[src/rtl/dm_arbiter_if.sv]
// Two-requester data-memory arbitration bus: requester side, grant/completion
// side, and the single-port memory port driven by the arbiter.
interface dm_arbiter_if;
  logic        m0_req,  m1_req;
  logic        m0_we,   m1_we;
  logic        m0_lock, m1_lock;
  logic [31:0] m0_addr, m1_addr;
  logic [31:0] m0_wd,   m1_wd;
  logic        m0_gnt,  m1_gnt;
  logic        m0_rvalid, m1_rvalid;
  logic        m0_err,  m1_err;
  logic [31:0] rdata;
  logic        dm_WE;
  logic [31:0] dm_addr;
  logic [31:0] dm_WD;
  logic [31:0] dm_D;

  modport slave (
    input  m0_req, m1_req, m0_we, m1_we, m0_lock, m1_lock,
           m0_addr, m1_addr, m0_wd, m1_wd, dm_D,
    output m0_gnt, m1_gnt, m0_rvalid, m1_rvalid, m0_err, m1_err,
           rdata, dm_WE, dm_addr, dm_WD
  );

  modport master (
    output m0_req, m1_req, m0_we, m1_we, m0_lock, m1_lock,
           m0_addr, m1_addr, m0_wd, m1_wd, dm_D,
    input  m0_gnt, m1_gnt, m0_rvalid, m1_rvalid, m0_err, m1_err,
           rdata, dm_WE, dm_addr, dm_WD
  );
endinterface

[src/rtl/dm_arbiter.sv]
// Two-master arbiter in front of a 3072-word single-port data memory, with lock.
// Define DM_ARB_RR_EN for round-robin tie-break; default is fixed m0 priority.
module dm_arbiter (
  input  logic         Clk,
  input  logic         reset,
  dm_arbiter_if.slave  bus
);
  localparam logic [11:0] DM_WORDS = 12'd3072;

  typedef enum logic [1:0] {IDLE, OWN0, OWN1} state_t;

  state_t            state, state_nxt;
  logic [1:0]        req, we, lock, inr, gnt, rvalid, err;
  logic [1:0][31:0]  addr, wd;
  logic              sel, prio1, rd_hit;
  logic [31:0]       rdata;

  assign req  = {bus.m1_req,  bus.m0_req};
  assign we   = {bus.m1_we,   bus.m0_we};
  assign lock = {bus.m1_lock, bus.m0_lock};
  assign addr = {bus.m1_addr, bus.m0_addr};
  assign wd   = {bus.m1_wd,   bus.m0_wd};

  for (genvar i = 0; i < 2; i++) begin : g_range
    assign inr[i] = addr[i][13:2] < DM_WORDS;
  end

`ifdef DM_ARB_RR_EN
  // Set when m0 was the last IDLE-state grant, so m1 wins the next tie.
  logic rr_ptr;
  always_ff @(posedge Clk) begin
    if (reset)                     rr_ptr <= 1'b0;
    else if (state == IDLE && |gnt) rr_ptr <= gnt[0];
  end
  assign prio1 = rr_ptr;
`else
  assign prio1 = 1'b0;
`endif

  always_comb begin
    gnt       = '0;
    state_nxt = state;
    if (!reset) begin
      unique case (state)
        IDLE: begin
          if (req[0] && (!req[1] || !prio1)) gnt = 2'b01;
          else if (req[1])                   gnt = 2'b10;
          if (gnt[0] && lock[0])      state_nxt = OWN0;
          else if (gnt[1] && lock[1]) state_nxt = OWN1;
        end
        OWN0: begin
          gnt[0] = req[0];
          if (!lock[0]) state_nxt = IDLE;
        end
        OWN1: begin
          gnt[1] = req[1];
          if (!lock[1]) state_nxt = IDLE;
        end
        default: state_nxt = IDLE;
      endcase
    end
  end

  assign sel         = gnt[1];
  assign bus.dm_addr = (|gnt) ? addr[sel] : 32'h0;
  assign bus.dm_WD   = (|gnt) ? wd[sel]   : 32'h0;
  assign bus.dm_WE   = (|gnt) & we[sel] & inr[sel];
  assign rd_hit      = (|gnt) & ~we[sel] & inr[sel];

  always_ff @(posedge Clk) begin
    if (reset) begin
      state  <= IDLE;
      rvalid <= '0;
      err    <= '0;
      rdata  <= '0;
    end else begin
      state  <= state_nxt;
      rvalid <= gnt;
      err    <= gnt & ~inr;
      rdata  <= rd_hit ? bus.dm_D : 32'h0;
    end
  end

  assign bus.m0_gnt    = gnt[0];
  assign bus.m1_gnt    = gnt[1];
  assign bus.m0_rvalid = rvalid[0];
  assign bus.m1_rvalid = rvalid[1];
  assign bus.m0_err    = err[0];
  assign bus.m1_err    = err[1];
  assign bus.rdata     = rdata;
endmodule

[src/flat_wrapper.sv]
// flat-port wrapper written by rule: the top's interface ports become plain ports
module dm_arbiter_flat 
  (Clk, reset, bus_m0_req, bus_m1_req, bus_m0_we, bus_m1_we, bus_m0_lock, bus_m1_lock, bus_m0_addr, bus_m1_addr, bus_m0_wd, bus_m1_wd, bus_dm_D, bus_m0_gnt, bus_m1_gnt, bus_m0_rvalid, bus_m1_rvalid, bus_m0_err, bus_m1_err, bus_rdata, bus_dm_WE, bus_dm_addr, bus_dm_WD);
  dm_arbiter_if bus_i ();
  input  logic Clk;
  input  logic reset;
  input wire logic [$bits(bus_i.m0_req)-1:0] bus_m0_req;
  input wire logic [$bits(bus_i.m1_req)-1:0] bus_m1_req;
  input wire logic [$bits(bus_i.m0_we)-1:0] bus_m0_we;
  input wire logic [$bits(bus_i.m1_we)-1:0] bus_m1_we;
  input wire logic [$bits(bus_i.m0_lock)-1:0] bus_m0_lock;
  input wire logic [$bits(bus_i.m1_lock)-1:0] bus_m1_lock;
  input wire logic [$bits(bus_i.m0_addr)-1:0] bus_m0_addr;
  input wire logic [$bits(bus_i.m1_addr)-1:0] bus_m1_addr;
  input wire logic [$bits(bus_i.m0_wd)-1:0] bus_m0_wd;
  input wire logic [$bits(bus_i.m1_wd)-1:0] bus_m1_wd;
  input wire logic [$bits(bus_i.dm_D)-1:0] bus_dm_D;
  output wire logic [$bits(bus_i.m0_gnt)-1:0] bus_m0_gnt;
  output wire logic [$bits(bus_i.m1_gnt)-1:0] bus_m1_gnt;
  output wire logic [$bits(bus_i.m0_rvalid)-1:0] bus_m0_rvalid;
  output wire logic [$bits(bus_i.m1_rvalid)-1:0] bus_m1_rvalid;
  output wire logic [$bits(bus_i.m0_err)-1:0] bus_m0_err;
  output wire logic [$bits(bus_i.m1_err)-1:0] bus_m1_err;
  output wire logic [$bits(bus_i.rdata)-1:0] bus_rdata;
  output wire logic [$bits(bus_i.dm_WE)-1:0] bus_dm_WE;
  output wire logic [$bits(bus_i.dm_addr)-1:0] bus_dm_addr;
  output wire logic [$bits(bus_i.dm_WD)-1:0] bus_dm_WD;
  assign bus_i.m0_req = bus_m0_req;
  assign bus_i.m1_req = bus_m1_req;
  assign bus_i.m0_we = bus_m0_we;
  assign bus_i.m1_we = bus_m1_we;
  assign bus_i.m0_lock = bus_m0_lock;
  assign bus_i.m1_lock = bus_m1_lock;
  assign bus_i.m0_addr = bus_m0_addr;
  assign bus_i.m1_addr = bus_m1_addr;
  assign bus_i.m0_wd = bus_m0_wd;
  assign bus_i.m1_wd = bus_m1_wd;
  assign bus_i.dm_D = bus_dm_D;
  assign bus_m0_gnt = bus_i.m0_gnt;
  assign bus_m1_gnt = bus_i.m1_gnt;
  assign bus_m0_rvalid = bus_i.m0_rvalid;
  assign bus_m1_rvalid = bus_i.m1_rvalid;
  assign bus_m0_err = bus_i.m0_err;
  assign bus_m1_err = bus_i.m1_err;
  assign bus_rdata = bus_i.rdata;
  assign bus_dm_WE = bus_i.dm_WE;
  assign bus_dm_addr = bus_i.dm_addr;
  assign bus_dm_WD = bus_i.dm_WD;
  dm_arbiter u_core (.Clk(Clk), .reset(reset), .bus(bus_i));
endmodule
[config.mk]
export PLATFORM = ihp-sg13g2
export DESIGN_NAME = dm_arbiter_flat
export DESIGN_NICKNAME = d
export VERILOG_FILES = /design/src/rtl/dm_arbiter_if.sv /design/src/rtl/dm_arbiter.sv /design/src/flat_wrapper.sv
export SDC_FILE = /design/constraint.sdc
export NUM_CORES = 1
export LEC_CHECK = 0
export BUFFER_PORTS_ARGS = -buffer_cell sg13g2_buf_2
export CORE_UTILIZATION = 39
export DETAILED_ROUTE_END_ITERATION = 8
export GPL_ROUTABILITY_DRIVEN = 0
export PLACE_DENSITY = 0.8
export SETUP_SLACK_MARGIN = 0.15
export SYNTH_ARGS = -nofsm -noshare
export SYNTH_HDL_FRONTEND = slang
export SYNTH_SLANG_ARGS = --single-unit
[constraint.sdc]
create_clock -name Clk -period 1.2 [get_ports Clk]
set_input_delay 0.18 -clock Clk [delete_from_list [all_inputs] [get_ports Clk]]
set_output_delay 0.18 -clock Clk [all_outputs]
set_load 0.01 [all_outputs]
## Yosys cells after proc, flatten, opt, wreduce, memory -nomap -nowiden

Cells that the tools add are included.

- Order comparisons: 3
- Muxes and demuxes: 22
- Bitwise operators: 8
- Equal/unequal tests: 5
- Reduce and logical (&&, ||, !) cells: 6

Operators by type and width:

| cell | count |
|---|---|
| two-way mux 32 bit | 6 |
| < comparator 12 bit, second input constant | 2 |
| two-way mux 2 bit | 9 |
| one-hot mux 2 bit (3 select lines) | 1 |
| AND 1 bit | 4 |
| two-way mux 1 bit | 4 |
| inequality test 2 bit, second input constant | 2 |
| one-hot mux 1 bit (2 select lines) | 2 |
| OR reduction 2 bit | 2 |
| inequality test 3 x 1 -> 1 bit, second input constant | 1 |
| AND reduction 3 bit | 1 |
| AND 2 bit | 1 |
| == test 2 x 1 -> 1 bit, second input constant | 1 |
| == test 2 bit, second input constant | 1 |
| logical AND 1 bit | 2 |
| zero test 2 bit | 1 |
| < comparator 1 x 2 -> 1 bit, second input constant | 1 |
| inverter 1 bit | 2 |
| inverter 2 bit | 1 |

- Bits of input ports: 168
- Logic and storage cells: 48
- Register bits: 38

## Longest topological paths before layout

- Word-level depth: 13
- Mapped depth: 6

## Worst setup path before layout

No wires, ideal clock.

- Path kind: register -> output
- From: register u_core.state[1]
- To: output bus_dm_addr[22]
- Path buffers: 1
- Data arrival time: 0.815 ns
- Slack: 0.205 ns
- Stages on the path, launching flop included: 6
- Cell sequence: dfrbpq_1 -> nand2b_2 -> nand3_1 -> inv_4 -> buf_8 -> a221oi_1

- Word-level cells in the longest chain between the ends: 6
- Elaborated cells on any way between the ends: 10

RTL lines:

| element | RTL line | text |
|---|---|---|
| start: declaration | dm_arbiter.sv:12 | `state_t state, state_nxt;` |
| start signal: assignment | dm_arbiter.sv:77 | `state <= state_nxt;` |
| == test 2 bit / zero test 2 bit (equally long branches) | dm_arbiter.sv:44 | `unique case (state)` |
| one-hot mux 1 bit (2 select lines) * | dm_arbiter.sv:44 |  |
| two-way mux 2 bit * | dm_arbiter.sv:43 | `if (!reset) begin` |
| net bus_m1_gnt | flat_wrapper.sv:19 | `output wire logic [$bits(bus_i.m1_gnt)-1:0] bus_m1_gnt;` |
| two-way mux 32 bit (not written as such) (2 in series) | dm_arbiter.sv:65 | `assign bus.dm_addr = (\|gnt) ? addr[sel] : 32'h0;` |
| two-way mux 32 bit * | dm_arbiter.sv:65 |  |
| end: declaration | flat_wrapper.sv:26 | `output wire logic [$bits(bus_i.dm_addr)-1:0] bus_dm_addr;` |

The timed path passes the listed nets; every way through them passes the cells marked *. The select of a mux whose other input is x is not followed.

## Worst setup path after layout

- From: register u_core.state[1]
- To: output bus_dm_addr[0]

- Word-level cells in the longest chain between the ends: 6
- Elaborated cells on any way between the ends: 10

RTL lines:

| element | RTL line |
|---|---|
| == test 2 bit / zero test 2 bit (equally long branches) | dm_arbiter.sv:44 |
| one-hot mux 1 bit (2 select lines) | dm_arbiter.sv:44 |
| two-way mux 2 bit * | dm_arbiter.sv:43 |
| two-way mux 32 bit (not written as such) (2 in series) | dm_arbiter.sv:65 |
| two-way mux 32 bit * | dm_arbiter.sv:65 |

Every way passes the cells marked *; elsewhere a longest branch is shown, timed or not. The select of a mux whose other input is x is not followed.

==> results.json <==
{
  "status": "finished with violations",
  "violations": "setup timing",
  "synth_top_area_cell": "dfrbpq_1",
  "place_ws_ns": -0.01381,
  "antenna_cells": 0,
  "vias": 3542,
  "clock_skew_ns": 0.001644,
  "fmax_mhz": 774.9,
  "wl_per_cell_um": 26.01,
  "synth_area_leaders": "dfrbpq_1, a221oi_1, inv_1, a21oi_1, buf_8",
  "grt-ovfl-total": 0,
  "first_pass_iters": 4,
  "num_tap_cells": 0,
  "worst_slack_ns": -0.09046,
  "yosysWarnings": 1,
  "layout-drive-gt1-share_pct": 51.69,
  "hold_class": "in2reg",
  "drtIter0Drc": 269,
  "fin_crit_sh_pct": 107.5,
  "cp_top_family": "buffers and inverters",
  "ys_ff_latch": 38,
  "post-synth-top-count-cell": "inv_1",
  "clkTransAtPathRegs_ns": 0.04,
  "avgViaCountPerCell": 5.003,
  "cts_hold_buf": 0,
  "crit_chain": "nand2b_2, nand3_1, inv_4, buf_2, buf_2, a221oi_1, buf_2",
  "period_minus_slack_ns": 1.290,
  "num_rows": 28,
  "clk_path_buf_depth": 2,
  "cp_num_buf_inv": 4,
  "grt_usage_pct": 11.95,
  "ir_drop_uv": 7733,
  "worstSetupEndpointType": "output port",
  "grt_max_degree": 9,
  "grt_pass1_wl_um": 26270,
  "synth_top_area_share_pct": 41.12,
  "dp.cells": 680,
  "power.density_nw_per_um2": 374.8,
  "crit_slowest_cell": "dfrbpq_2",
  "critPathMaxStageDelay_ns": 0.20,
  "timing.final.max_slew_violations": 0,
  "start_util_pct": 39.96,
  "final_core_util_pct": 73.91,
  "drt_wl_total_um": 18410,
  "worst_pin_slew_ns": 0.2292,
  "drv_fanout": 0,
  "worstSetupPathType": "reg2out",
  "startpoint_type": "flop",
  "cts_buffers": 9,
  "cp.required_ns": 1.02,
  "die_area_um2": 20370,
  "cts_sinks": 38,
  "seqCellArea_um2": 1865,
  "worstSkewPairLatency_ns": 0.21,
  "area.growth.synth_to_final_pct": 84.97,
  "multi_input_comb_area_um2": 1635,
  "htree_levels": 3,
  "fill_cells": 514,
  "drc": 0,
  "port_buffers": 270,
  "ioPinCount": 271,
  "final-hold-violation-count": 0,
  "ant_nets": 0,
  "yosys-top-cells-count": "inv_1, a221oi_1, dfrbpq_1, a21oi_1, buf_1",
  "instances_no_fill": 708,
  "syn_area_um2": 4527,
  "crit_path_max_fanout": 7,
  "maxCapViolCount": 0,
  "ys.flop_type": "dfrbpq_1",
  "cp.arrival_ns": 1.11,
  "core_um2": 11330,
  "place_hpwl_um": 15440,
  "grt_pass1_vias": 3586,
  "cts_tree": "built",
  "die_h_um": 142.7,
  "synth_cell_types": 19,
  "die_w_um": 142.7,
  "total_leakage_power_nw": 262.1,
  "ys_seq_area_share_pct": 41.12,
  "max_slew_margin_pct": 90.86,
  "crit_top_cell": "buf_2",
  "postSynthCellCount": 352,
  "cts_root_buf": "buf_4",
  "rsz0062_at_grt": "yes",
  "antenna_found_initial": 0,
  "finalNetCount": 876,
  "setup_viol": 64,
  "syn_area_per_cell_um2": 12.86
}
placed cells by master, fill, tap and decap left out:
cell type / synthesis / routed
buf_2: 2 / 283
inv_1: 161 / 163
a221oi_1: 62 / 62
tiehi: 1 / 38
dfrbpq_1: 38 / 36
a21oi_2: 0 / 34
buf_1: 20 / 21
buf_4: 0 / 18
buf_8: 7 / 17
buf_16: 0 / 7
nand2_1: 5 / 5
nor2_1: 5 / 4
nand3_1: 3 / 3
o21ai_1: 3 / 3
nand4_1: 3 / 3
nor2b_2: 1 / 2
nor3_1: 2 / 2
dfrbpq_2: 0 / 2
nand2b_2: 1 / 1
inv_4: 1 / 1
nor2_2: 0 / 1
a21oi_1: 35 / 1
nor4_1: 1 / 1
registers in the layout, summed over array words and instances (netlist names):
signal and flops:
u_core.bus.rdata 32, u_core.state 2, u_core.rvalid 2, u_core.err 2
cell type report:
cell class | count | area share, %
Sequential cell | 38 | 22.28
Timing Repair Buffer | 337 | 42.62
Clock inverter | 2 | 0.1300
Clock buffer | 9 | 1.560
Multi-Input combinational cell | 122 | 19.52
Tie cell | 38 | 3.294
Inverter | 162 | 10.60
power breakdown:
group          total [W]  internal [W]  switching (W)
Sequential       0.00177       0.00177     0.00000782
Clock           0.000556      0.000280       0.000276
Combinational   0.000810      0.000428       0.000381
worst register-to-register path, stage delays in order (launching register included):
cell and delay [ns]:
dfrbpq_2 0.20, nor2b_2 0.07, buf_1 0.08, buf_1 0.06, buf_1 0.06, buf_2 0.08, nand4_1 0.13, buf_8 0.15
buf_16 0.09, a21oi_2 0.06
cells by family after synthesis:
logic type | Yosys count | share of synthesized area, %
buffers and inverters | 191 | 26.85
other | 1 | 0.1603
and+or+nand+nor | 22 | 4.369
AOI/OAI and AO/OA | 100 | 27.49
DFF | 38 | 41.12
what timing repair did:
action                     in CTS  in global routing
setup endpoints to repair      68                 99
gates resized for setup        84                 14
pin swaps                      13                  6
setup buffers                  15                  2
final timing paths:
path	from	endpoint	slack, ns	cells past startpoint
hold / removal	bus_dm_D[7]	u_core.bus.rdata[7]$_SDFF_PP0_	0.11	3
hold reg to reg	u_core.state[0]$_SDFFE_PP0P_	u_core.state[1]$_SDFFE_PP0P_	0.28	1
setup / recovery	u_core.state[1]$_SDFFE_PP0P_	bus_dm_addr[0]	-0.09	7
setup reg to reg	u_core.state[0]$_SDFFE_PP0P_	u_core.bus.rdata[22]$_SDFF_PP0_	0.09	9
layer usage:
metal	routed length, um	global-route usage, %	vias up
Metal1	-	-	1821
Metal2	9224	29.73	1607
Metal3	8297	19.12	114
Metal4	892	0.1377	0
Metal5	0	0	-
per-stage QoR:
stage	setup TNS (ns)	power, W	hold slack, ns	area [um^2]
2_1_floorplan	0	0.002062	0.2594	4795
3_5_place_dp	-0.03849	0.002477	0.2856	7430
4_1_cts	-3.172	0.003110	0.1009	8245
5_1_grt	-8.891	0.003268	0.08673	8373
6_report	-3.594	0.003139	0.1090	8373
3_3_place_gp	0	0.002457	0.2871	7430
(Power assumes the default switching activity.)
